**src/rtl/cs3220_pkg.sv**
```systemverilog
// Shared field widths and bubble encoding for the decode/register-read/execute slots.
package cs3220_pkg;

    localparam int OP_W    = 6;
    localparam int ALTOP_W = 8;

    typedef logic [OP_W-1:0]    op_t;
    typedef logic [ALTOP_W-1:0] altop_t;

    // A bubble in any slot is encoded as opcode 0.
    localparam op_t    OP_BUBBLE    = '0;
    localparam altop_t ALTOP_BUBBLE = '0;

endpackage

```
**src/rtl/rr_operand_mux.sv**
```systemverilog
// Resolves one source operand: youngest matching producer wins, else regfile data.
module rr_operand_mux #(
    parameter int XLEN    = 32,
    parameter int AW      = 4,
    parameter int NBYP    = 2,
    parameter int R0_ZERO = 1
) (
    input  logic [AW-1:0]        idx,
    input  logic                 use_op,
    input  logic [XLEN-1:0]      rf_val,
    input  logic [NBYP-1:0]      byp_valid,
    input  logic [NBYP-1:0]      byp_ready,
    input  logic [NBYP*AW-1:0]   byp_rd,
    input  logic [NBYP*XLEN-1:0] byp_val,
    output logic [XLEN-1:0]      val,
    output logic                 hazard
);

    logic is_r0;
    logic found;

    assign is_r0 = (R0_ZERO != 0) && (idx == '0);

    always_comb begin
        val    = rf_val;
        hazard = 1'b0;
        found  = 1'b0;
        if (is_r0) begin
            val = '0;
        end else begin
            // Index 0 is the youngest producer, so the first hit in ascending order wins.
            for (int k = 0; k < NBYP; k++) begin
                if (!found && byp_valid[k] && (byp_rd[k*AW +: AW] == idx)) begin
                    found  = 1'b1;
                    val    = byp_val[k*XLEN +: XLEN];
                    hazard = use_op && !byp_ready[k];
                end
            end
        end
    end

endmodule

```
**src/rtl/rr_bypass_stage.sv**
```systemverilog
// Register-read stage: forwards from downstream producers, bubbles on not-ready
// producers, and registers resolved operands for execute.
module rr_bypass_stage
    import cs3220_pkg::*;
#(
    parameter int XLEN    = 32,
    parameter int NREGS   = 16,
    parameter int NBYP    = 2,
    parameter int R0_ZERO = 1,
    localparam int AW     = $clog2(NREGS)
) (
    input  logic                 i_clk,
    input  logic                 i_reset,
    input  logic                 decode_valid,
    input  logic [XLEN-1:0]      decode_pc,
    input  op_t                  decode_op,
    input  altop_t               decode_altop,
    input  logic [AW-1:0]        decode_rd,
    input  logic [AW-1:0]        decode_rs,
    input  logic [AW-1:0]        decode_rt,
    input  logic                 decode_use_rs,
    input  logic                 decode_use_rt,
    input  logic [XLEN-1:0]      decode_imm32,
    output logic [AW-1:0]        dprf_ra,
    output logic [AW-1:0]        dprf_rb,
    input  logic [XLEN-1:0]      dprf_ra_val,
    input  logic [XLEN-1:0]      dprf_rb_val,
    input  logic [NBYP-1:0]      byp_valid,
    input  logic [NBYP-1:0]      byp_ready,
    input  logic [NBYP*AW-1:0]   byp_rd,
    input  logic [NBYP*XLEN-1:0] byp_val,
    output logic                 rr_valid,
    output logic [XLEN-1:0]      rr_pc,
    output op_t                  rr_op,
    output altop_t               rr_altop,
    output logic [AW-1:0]        rr_rd,
    output logic [XLEN-1:0]      rr_imm32,
    output logic [XLEN-1:0]      rr_rs_val,
    output logic [XLEN-1:0]      rr_rt_val,
    input  logic                 exec_stall,
    input  logic                 exec_flush,
    output logic                 rr_stall,
    output logic                 rr_flush,
    output logic [31:0]          hz_count
);

    function automatic logic [31:0] sat_inc32(input logic [31:0] v);
        return (v == 32'hFFFF_FFFF) ? v : v + 32'd1;
    endfunction

    logic [XLEN-1:0] rs_val_p0;
    logic [XLEN-1:0] rt_val_p0;
    logic            rs_hz_p0;
    logic            rt_hz_p0;
    logic            hz_p0;

    assign dprf_ra = decode_rs;
    assign dprf_rb = decode_rt;

    rr_operand_mux #(.XLEN(XLEN), .AW(AW), .NBYP(NBYP), .R0_ZERO(R0_ZERO)) u_rs_mux (
        .idx       (decode_rs),
        .use_op    (decode_use_rs),
        .rf_val    (dprf_ra_val),
        .byp_valid (byp_valid),
        .byp_ready (byp_ready),
        .byp_rd    (byp_rd),
        .byp_val   (byp_val),
        .val       (rs_val_p0),
        .hazard    (rs_hz_p0)
    );

    rr_operand_mux #(.XLEN(XLEN), .AW(AW), .NBYP(NBYP), .R0_ZERO(R0_ZERO)) u_rt_mux (
        .idx       (decode_rt),
        .use_op    (decode_use_rt),
        .rf_val    (dprf_rb_val),
        .byp_valid (byp_valid),
        .byp_ready (byp_ready),
        .byp_rd    (byp_rd),
        .byp_val   (byp_val),
        .val       (rt_val_p0),
        .hazard    (rt_hz_p0)
    );

    assign hz_p0    = decode_valid && (rs_hz_p0 || rt_hz_p0) && !exec_flush;
    assign rr_stall = exec_stall || hz_p0;
    assign rr_flush = exec_flush;

    // p0 -> p1: decode slot captured into the execute slot
    always_ff @(posedge i_clk) begin
        if (i_reset || exec_flush) begin
            rr_valid  <= 1'b0;
            rr_pc     <= '0;
            rr_op     <= OP_BUBBLE;
            rr_altop  <= ALTOP_BUBBLE;
            rr_rd     <= '0;
            rr_imm32  <= '0;
            rr_rs_val <= '0;
            rr_rt_val <= '0;
        end else if (exec_stall) begin
            rr_valid <= rr_valid;
        end else if (hz_p0) begin
            rr_valid <= 1'b0;
        end else begin
            rr_valid  <= decode_valid;
            rr_pc     <= decode_pc;
            rr_op     <= decode_op;
            rr_altop  <= decode_altop;
            rr_rd     <= decode_rd;
            rr_imm32  <= decode_imm32;
            rr_rs_val <= rs_val_p0;
            rr_rt_val <= rt_val_p0;
        end
    end

    // Bubble counter survives flushes; only reset clears it.
    always_ff @(posedge i_clk) begin
        if (i_reset) begin
            hz_count <= '0;
        end else if (hz_p0 && !exec_stall) begin
            hz_count <= sat_inc32(hz_count);
        end
    end

endmodule

```
**config.mk**
```make
export PLATFORM = asap7
export DESIGN_NAME = rr_bypass_stage
export DESIGN_NICKNAME = d
export VERILOG_FILES = /design/src/rtl/cs3220_pkg.sv /design/src/rtl/rr_operand_mux.sv /design/src/rtl/rr_bypass_stage.sv
export SDC_FILE = /design/constraint.sdc
export NUM_CORES = 1
export LEC_CHECK = 0
export ABC_AREA = 1
export BUFFER_PORTS_ARGS = -buffer_cell BUFx3_ASAP7_75t_R
export CORE_MARGIN = 2
export CORE_UTILIZATION = 40
export CORNER = BC
export DETAILED_ROUTE_END_ITERATION = 6
export GPL_ROUTABILITY_DRIVEN = 0
export PLACE_DENSITY = 0.68
export SKIP_CTS_REPAIR_TIMING = 1
export SLEW_MARGIN = 20
export SYNTH_ARGS = -nofsm -noshare
export SYNTH_HDL_FRONTEND = slang
export SYNTH_SLANG_ARGS = --single-unit
```
**constraint.sdc**
```tcl
# times in ps, capacitances in fF
create_clock -name i_clk -period 340 [get_ports i_clk]
set_input_delay 17 -clock i_clk [delete_from_list [all_inputs] [get_ports i_clk]]
set_output_delay 17 -clock i_clk [all_outputs]
set_load 2 [all_outputs]
```
==> results of run 1 <==
-- worst min path at each step --
stage | slack, ps | cells after the start | startpoint | end
global placement | 36 | 3 | decode_altop[4] | rr_altop[4]
finish | 1 | 3 | exec_flush | rr_imm32[20]
floorplan | 24 | 2 | decode_imm32[26] | rr_imm32[26]
global route | 0.007 | 6 | dprf_rb_val[0] | rr_rt_val[0]
detailed placement | 37 | 3 | decode_pc[1] | rr_pc[1]
CTS | -42 | 3 | decode_imm32[20] | rr_imm32[20]
-- synthesized netlist by cell type (2+ instances only) --
library cell | n | area (sq um)
INVx2 | 3 | 0.175
BUFx6f | 10 | 1.46
OA21x2 | 2 | 0.204
AOI21x1 | 249 | 29.0
OR2x2 | 2 | 0.175
NOR2x1 | 24 | 2.10
XNOR2x2 | 8 | 1.28
XOR2x2 | 34 | 5.45
AO21x1 | 67 | 5.86
OR4x1 | 2 | 0.204
OAI21x1 | 98 | 11.4
INVx1 | 193 | 8.44
NOR2x2 | 4 | 0.583
BUFx3 | 13 | 1.14
NAND3x2 | 4 | 1.17
NAND3x1 | 150 | 24.1
AND3x1 | 10 | 0.875
NOR3x1 | 2 | 0.321
AND2x2 | 13 | 1.14
BUFx4f | 5 | 0.583
DFFHQNx1 | 179 | 52.2
NAND2x1 | 323 | 28.3
BUFx2 | 99 | 7.22
-- routing by layer --
metal / share of wire / global-route usage
M2: 0.35 / 0.200
M3: 0.46 / 0.173
M4: 0.13 / 0.0592
M5: 0.064 / 0.0503
M6: 0 / 0
M7: 0 / 0
-- registers in the layout, indices dropped and copies added, names as in the netlist --
register	count
hz_count	32
rr_altop	8
rr_imm32	32
rr_op	6
rr_pc	32
rr_rd	4
rr_rs_val	32
rr_rt_val	32
rr_valid	1
-- stage by stage --
step / instance area [sq um] / util
after floorplan: 184 / -
after detailed placement: 221 / 0.491
after global placement: 221 / 0.491
final: 254 / 0.566
after CTS: 230 / 0.511
after global routing: 254 / 0.566
-- layout make-up --
type,count,area (sq um),area share
sequential,179,52.2,0.205
clock buffer,23,7.00,0.0275
tap,156,4.55,0.0179
inverter,196,8.66,0.0341
multi-input combinational,994,113,0.443
timing repair buffer,809,67.2,0.265
clock inverter,9,1.94,0.00763
-- critical path, stage by stage (launching register included) --
cell and delay (ps):
DFFHQNx1 51, NOR2x2 21, NAND3x2 22, NOR3x2 23
NAND3x2 20, NOR2x2 17, AO21x1 25, BUFx3 46
OAI21x1 25, AOI21x1 11
-- where the power goes --
| group | leakage, uW | switching, uW | internal [uW] | total [uW] |
|---|---|---|---|---|
| Clock | 0.00798 | 392 | 623 | 1020 |
| Sequential | 0.0294 | 6.25 | 823 | 830 |
| Combinational | 0.132 | 281 | 279 | 560 |
| Total | 0.169 | 680 | 1730 | 2410 |
-- cell families (layout without fill, tap and decap cells) --
| logic type | count (synthesis) | count (layout) | share of synthesized area |
|---|---|---|---|
| and+or+nand+nor | 536 | 536 | 0.323 |
| AOI/OAI and AO/OA | 416 | 416 | 0.253 |
| buffers and inverters | 323 | 1037 | 0.103 |
| DFF | 179 | 179 | 0.284 |
| xor gates and xnor gates | 42 | 42 | 0.0367 |
==> key figures, run 1 <==
Outcome
  • Status: finished clean

Cells and area
  • Most frequent cells in the layout: BUFx3, BUFx2, NAND2x1
  • Synth-to-layout area growth: 38.3%
  • Most common cell after layout, fill and taps aside: BUFx3
  • Filler cell count: 2226
  • Non-Filler Instances: 2366
  • Fin nets: approximately 2400
  • Share of layout cells above drive strength 1: 0.414
  • # diodes: 0

Critical path
  • Reg2Reg Depth: 9
  • Flop2flop setup slack: roughly 54 ps
  • CP arrival: 346 ps
  • Worst R2R End: hz_count[14]
  • R2R Path Start: hz_count[0]
  • Crit path from: hz_count[0]
  • Critical path fanouts, max: 32
  • Critical path capture point type: flop
  • Critical path class: flop to flop
  • CP required: 400 ps
  • Worst setup path endpoint: hz_count[14]
  • Worst setup SP type: flop

GRT
  • Total gr overflow: 0
  • Number of global-route vias before repair: 13135
  • GRT Total Usage: 0.0974
  • Pin count of the biggest net entering global routing: 67
  • First-pass GRT wire length: 7800 um

Timing
  • Ratio of final minimum period to clock period: 0.840
  • Final Skew: 7.81 ps
  • Fmax achieved: 3.50 GHz
  • RSZ-0062 raised after global routing: false
  • # setup viols final: 0
  • Hold Vio Cnt, Final: 0
  • Max-slew violations: 0
  • Slew @ Worst Pin: 153 ps
  • Slew HR: 0.522
  • Setup TNS: 0 ps
  • Worst setup margin: ~54 ps
  • Worst hold slack: between 1 and 1.5 ps
  • Post-layout minimum cycle time: 286 ps

Clocking
  • CTS H-tree lvls: 4
  • CTS tree: built
  • CTS sink cnt: ~180
  • Total CTS buffers: 17
  • Clk buf depth: 2
  • CTS clock-pin slew for the worst setup and hold paths: 14 ps
  • Root Driver: BUFx8
  • Latest clock arrival within the worst-skew pair: 68 ps

Routing
  • Via count: 15844
  • Final ANT Viol Nets: 0
  • M4 wire length: 727 um
  • Routed len/inst: 2.40 um
  • First-pass iteration count of the detailed router: 4
  • Vias per inst: 6.70
  • DR DRC count: 0
  • Wire length on M2: 1970 um
  • Routed wire length: 5690 um
  • DRT iter0 DRCs: 211
  • M3 WL: 2620 um

Placement
  • Placed cells: approximately 2000
  • Port Buffers: 425
  • DP HPWL: around 4200 um
  • Pre-CTS WS: 56.2 ps

Die
  • # IOs: 426
  • Die width: 25.4 um
  • Core ar.: approximately 450 sq um
  • Die span in y: 25.4 um
  • Die ar.: 647 sq um
  • Row count: just under 80
  • Initial Utilization: 0.409

Power
  • Pwr Density: between 9000 and 10000 nW/um^2
  • Maximum vdd drop: 7.68 mV
  • Total power: 2410 uW
  • Leak: 0.169 uW

Synthesis
  • Yosys warns: 1
  • Syn_nets: 1733
  • Flops & latches, synth: ~180
  • Dominant synthesized flop cell: DFFHQNx1
  • Mean Syn Cell Area: approximately 0.12 sq um
  • Gate Count Post-Synth: about 1500
  • Async SR Flop Fraction: 0
  • Synth cell types: 25
  • Sequential cell area fraction in the yosys report: 0.284
  • Post-synthesis instance area: 184 sq um

Run
  • Max_cap viols: 0

Min path
  • HP Class: input port to flop
No activity file was read; power rests on OpenSTA's default activity.
==> inputs of run 2 (changes only) <==
Clock period 340 ps to 270 ps, I/O delays scaled along.
==> run 2 against run 1 <==
Compared with the run above: die area stayed put; worst hold slack gained 0.22 ps; fmax increased by 8.8%; clock skew fell by 2.1 ps; sequential share of layout area shrank 0.39 points; sequential cell count unchanged.
==> key figures, run 2 (same netlist as run 1, synthesis figures left out) <==
Placement
  • Dpl cell area: 222 sq um (+0.79%)
  • Port Buffers: 425 (unchanged)
  • DP HPWL: 4260 um (+2.5%)

Critical path
  • Critical path fanouts, max: 20 (-38%)
  • CP Cell Sequence: INVx2 -> NAND3x1 -> NOR3x2 -> NAND3x2 -> NOR2x2 -> AO21x1 -> BUFx3 -> OAI21x1 -> AOI21x1
  • Reg2Reg Depth: 9 (unchanged)
  • CP required: 325 ps (-75 ps)
  • CP max-delay cell: DFFHQNx1
  • CP max stage delay: 48 ps (-3 ps)
  • Critical path class: flop to flop
  • Critical path capture point type: flop
  • Worst setup SP type: flop
  • CP arrival: 318 ps (-28 ps)

Cells and area
  • Fin nets: 2499 (+2.7%)
  • Fin area: 259 sq um (+1.9%)
  • # diodes: 0 (unchanged)
  • Most common cell after layout, fill and taps aside: BUFx3
  • Area of the multi-input gates: 113 sq um (unchanged)
  • Register area: 52.2 sq um (unchanged)
  • Filler cell count: 2165 (-2.7%)
  • Synth-to-layout area growth: 41.0%
  • Most frequent cells in the layout: BUFx3, BUFx2, NAND2x1
  • Share of layout cells above drive strength 1: 0.431 (+0.0167)

Timing
  • Hold Vio Cnt, Final: 0 (unchanged)
  • RSZ-0062 raised after global routing: false
  • Post-layout minimum cycle time: 263 ps (-23.1 ps)
  • Ratio of final minimum period to clock period: 0.973 (+0.133)
  • Slew HR: 0.496 (-0.0266)
  • # setup viols final: 0 (unchanged)
  • Max-slew violations: 0 (unchanged)
  • Fmax achieved: 3.81 GHz (+8.8%)
  • Final Skew: 5.71 ps (-2.10 ps)
  • Slew @ Worst Pin: 161 ps (+8.51 ps)
  • Setup TNS: 0 ps (unchanged)

Die
  • # IOs: 426 (unchanged)
  • Die span in y: 25.4 um (unchanged)
  • Initial Utilization: 0.409 (unchanged)
  • Die width: 25.4 um (unchanged)
  • Core ar.: 449 sq um (unchanged)
  • Row count: 78 (unchanged)
  • Die ar.: 647 sq um (unchanged)

Outcome
  • Status: finished clean

GRT
  • Total gr overflow: 0 (unchanged)
  • First-pass GRT wire length: 7880 um (+1.1%)
  • GRT Total Usage: 0.0987 (+0.00128)
  • Number of global-route vias before repair: 13152 (+0.13%)
  • Pin count of the biggest net entering global routing: 48 (-28%)

Clocking
  • CTS H-tree lvls: 4 (unchanged)
  • Root Driver: BUFx8
  • Latest clock arrival within the worst-skew pair: 63 ps (-5 ps)
  • CTS clock-pin slew for the worst setup and hold paths: 15 ps (about the same)
  • Clk buf depth: 2 (unchanged)
  • Total CTS buffers: 17 (unchanged)
  • CTS sink cnt: 179 (unchanged)
  • CTS tree: built

Routing
  • Final ANT Viol Nets: 0 (unchanged)
  • Via count: 16279 (+2.7%)
  • Routed wire length: 5860 um (+3.1%)
  • Vias per inst: 6.70 (about the same)
  • DR DRC count: 0 (unchanged)
  • First-pass iteration count of the detailed router: 4 (unchanged)
  • Routed len/inst: 2.41 um (+0.34%)
  • DRT iter0 DRCs: 198 (-6.2%)

Power
  • Leak: 0.173 uW (+2.3%)
  • Pwr Density: 11600 nW/um^2 (+23%)
  • Maximum vdd drop: 9.40 mV (+22%)

Run
  • Max_cap viols: 0 (unchanged)

Min path
  • HP Class: input port to flop
  • Worst hold stages: 6 (+3)
## run 2: cell types whose count changed in the layout (fill, tap and decap cells not counted), sizes merged
cell and change:
CKINVDC +1, BUF +63, INV +1
## run 2: cell type report
class                   instances  share of cell area
clock buffers                  21              0.0250
clock inverters                11             0.00861
inverters                     196              0.0334
multi-input cells             994               0.435
flip-flops and latches        179               0.201
well taps                     156              0.0176
repair buffers                874               0.279
## run 2: worst paths after layout
check / startpoint / end / slack, ps
max reg2reg: hz_count[5] / hz_count[6] / 7
max: hz_count[5] / hz_count[6] / 7
min: dprf_ra_val[25] / rr_rs_val[25] / 1
min reg2reg: rr_rs_val[5] / rr_rs_val[5] / 44
## run 2: metal layers
metal | wire [um] | global-route usage | up-vias
M1 | - | - | 6293
M2 | 2010 | 0.206 | 8590
M3 | 2640 | 0.173 | 1128
M4 | 783 | 0.0566 | 268
M5 | 429 | 0.0538 | 0
M6 | 0 | 0 | 0
M7 | 0 | 0 | -
## run 2: through the flow
| step | total power (uW) | worst slack [ps] | utilization | hold WS (ps) | instances |
|---|---|---|---|---|---|
| after floorplan | 1450 | 23.3 | - | 20.5 | 1496 |
| after global placement | 1670 | 15.6 | 0.495 | 32.9 | 2015 |
| after detailed placement | 1670 | 11.8 | 0.495 | 33.3 | 2015 |
| after CTS | 2880 | 10.5 | 0.514 | -39.3 | 2047 |
| after global routing | 3080 | 3.58 | 0.577 | -0.0617 | 2431 |
| final | 3000 | 7.31 | 0.577 | 1.38 | 2431 |
## run 2: power by group
group          leakage (uW)  switching [uW]  internal [uW]  total (uW)
clock               0.00756             497            730        1230
combinational         0.136             362            371         733
sequential           0.0294            7.85           1040        1040
total                 0.173             866           2140        3000
## run 2: critical path, delay by kind of cell, from the launching register on
| kind | cells | cell delay (ps) |
|---|---|---|
| DFF | 1 | 48 |
| AOI/OAI and AO/OA | 3 | 59 |
| and+or+nand+nor | 4 | 85 |
| buffers and inverters | 2 | 46 |
==> inputs of run 3 (changes only) <==
Settings changed: BUFFER_PORTS_ARGS -buffer_cell BUFx3_ASAP7_75t_R to -buffer_cell BUFx2_ASAP7_75t_R, PLACE_DENSITY 0.68 to 0.65.
==> run 3 against run 2 <==
Compared with the run above: first-iteration DRC count is 27% higher; combinational power is 7.9% lower; non-clock buffer count is 35 lower; total power is 2.8% lower; via count is 2.0% lower; register-to-register slack better by 4 ps; sequential power hardly changed; clock skew is 0.75 ps lower; utilization is 1.8 points lower; worst hold slack better by 0.65 ps; clock power hardly changed; critical endpoint is now hz_count[1].
==> key figures, run 3 (same netlist as run 1, synthesis figures left out) <==
Power
  • Reg power frac: 0.358 (+0.010)
  • Maximum vdd drop: 10.4 mV (+10%)
  • Pwr Density: 11600 nW/um^2 (+0.34%)
  • Total power: 2920 uW (-2.8%)
  • Sw Share: 0.300 (+0.0116)
  • Comb power frac: 0.231 (-0.013)
  • Leak: 0.162 uW (-6.6%)
  • Switching Power: 875 uW (+1.0%)
  • Clock power frac: 0.411 (+0.003)
  • Int Pwr: 2040 uW (-4.4%)

Cells and area
  • Fin area: 251 sq um (-3.2%)
  • Fin nets: 2464 (-1.4%)
  • Most frequent cells in the layout: BUFx2, NAND2x1, AOI21x1
  • # diodes: 0 (unchanged)
  • Most common cell after layout, fill and taps aside: BUFx2
  • Synth-to-layout area growth: 36.5%
  • Share of layout cells above drive strength 1: 0.422 (-0.00845)

Min path
  • HP Class: input port to flop
  • Worst hold stages: 6 (unchanged)
  • Worst hold path startpoint: dprf_ra_val[16]
  • Worst Hold End: rr_rs_val[16]

Die
  • Row count: 78 (unchanged)
  • Die ar.: 647 sq um (unchanged)
  • Core ar.: 449 sq um (unchanged)
  • # IOs: 426 (unchanged)
  • Die width: 25.4 um (unchanged)
  • Initial Utilization: 0.409 (unchanged)
  • Die span in y: 25.4 um (unchanged)

Critical path
  • Critical path class: flop to flop
  • Crit path from: hz_count[0]
  • Crit path max-delay family: simple AND/OR/NAND/NOR gates
  • Worst setup SP type: flop
  • CP max-delay cell: DFFHQNx2
  • CP Cell Sequence: NOR2x2 -> NAND3x2 -> NOR3x2 -> NAND3x2 -> NOR2x2 -> AO21x1 -> NOR2x2 -> BUFx10 -> NAND2x1 -> AOI21x1
  • Worst R2R End: hz_count[1]
  • Critical path fanouts, max: 32 (+60%)
  • Reg2Reg Depth: 10 (+1)
  • CP required: 317 ps (-8 ps)
  • CP arrival: 306 ps (-12 ps)
  • Buf+Inv Stages, Crit Path: 1 (-1)
  • R2R Path Start: hz_count[0]
  • Critical path capture point type: flop
  • Flop2flop setup slack: 11 ps (+4 ps)
  • Critical Path Most Common Cell: NOR2x2
  • CP max stage delay: 50 ps (+2 ps)

Routing
  • Wire length on M2: 2030 um (+0.90%)
  • Vias per inst: 6.66 (-0.53%)
  • DR DRC count: 0 (unchanged)
  • Final ANT Viol Nets: 0 (unchanged)
  • First-pass iteration count of the detailed router: 6 (+2)
  • Routed wire length: 5690 um (-3.0%)
  • Routed len/inst: 2.37 um (-1.6%)
  • DRT iter0 DRCs: 252 (+27%)
  • Via count: 15960 (-2.0%)
  • M3 WL: 2570 um (-2.7%)
  • M4 wire length: 702 um (-10%)

Run
  • Max_cap viols: 0 (unchanged)

GRT
  • GRT Total Usage: 0.0974 (-0.00127)
  • Number of global-route vias before repair: 13168 (+0.12%)
  • Total gr overflow: 0 (unchanged)
  • First-pass GRT wire length: 7820 um (-0.81%)
  • Pin count of the biggest net entering global routing: 52 (+8.3%)

Timing
  • Hold Vio Cnt, Final: 0 (unchanged)
  • RSZ-0062 raised after global routing: false
  • Final Skew: 4.96 ps (-0.753 ps)
  • # setup viols final: 0 (unchanged)
  • Max-slew violations: 0 (unchanged)
  • Ratio of final minimum period to clock period: 0.958 (-0.0144)
  • Slew @ Worst Pin: 132 ps (-29.7 ps)
  • Worst setup margin: 11.2 ps (+3.89 ps)
  • Slew HR: 0.588 (+0.0927)
  • Post-layout minimum cycle time: 259 ps (-3.89 ps)
  • Fmax achieved: 3.86 GHz (+1.5%)
  • Setup TNS: 0 ps (unchanged)

Clocking
  • CTS tree: built
  • Root Driver: BUFx8
  • Latest clock arrival within the worst-skew pair: 63 ps (about the same)
  • CTS H-tree lvls: 4 (unchanged)
  • Clk buf depth: 2 (unchanged)
  • Total CTS buffers: 17 (unchanged)
  • CTS sink cnt: 179 (unchanged)
  • CTS clock-pin slew for the worst setup and hold paths: 12 ps (-2 ps)

Placement
  • Port Buffers: 425 (unchanged)
  • DP HPWL: 4210 um (-1.1%)
  • Pre-CTS WS: 9.70 ps (-2.09 ps)
  • Dpl cell area: 216 sq um (-2.8%)

Outcome
  • Status: finished clean
run 3: worst max path at each step:
| stage | cells past startpoint | slack [ps] | to |
|---|---|---|---|
| final | 10 | 11 | hz_count[1] |
| after global routing | 10 | 4 | hz_count[1] |
| after CTS | 10 | 2 | hz_count[10] |
| after detailed placement | 10 | 10 | hz_count[12] |
| after global placement | 10 | 13 | hz_count[14] |
| after floorplan | 11 | 23 | hz_count[10] |
run 3: per-stage QoR:
stage	hold WS, ps	cells	util
after floorplan	20.5	1496	-
after global placement	34.3	2011	0.481
after detailed placement	34.6	2011	0.481
after CTS	-37.1	2043	0.501
after global routing	0.174	2396	0.558
final	2.03	2396	0.558
run 3: cell type report:
type | count | area (sq um)
clock buffer | 19 | 5.98
fill | 2264 | 198
tap | 156 | 4.55
timing repair buffer | 839 | 64.0
clock inverter | 13 | 2.80
inverter | 196 | 8.66
sequential | 179 | 52.2
multi-input combinational | 994 | 113
run 3: layer usage:
layer	track usage	vias up	part of all wire
M6	0	2	0
M1	-	6223	-
M5	0.0517	2	0.068
M3	0.172	1038	0.45
M4	0.0528	283	0.12
M2	0.207	8412	0.36
M7	0	-	0.00070
run 3: power groups by stage:
stage               Combinational [uW]  Sequential [uW]  Clock (uW)
global placement                   549             1080           0
CTS                                552             1040        1220
global route                       703             1040        1250
finish                             675             1040        1200
detailed placement                 550             1080           0
floorplan                          377             1070           0
run 3: worst reg2reg max path: stages (launching register included):
cell and delay (ps):
DFFHQNx2 50, NOR2x2 19, NAND3x2 21, NOR3x2 21, NAND3x2 20, NOR2x2 16
AO21x1 28, NOR2x2 10, BUFx10 24, NAND2x1 24, AOI21x1 10
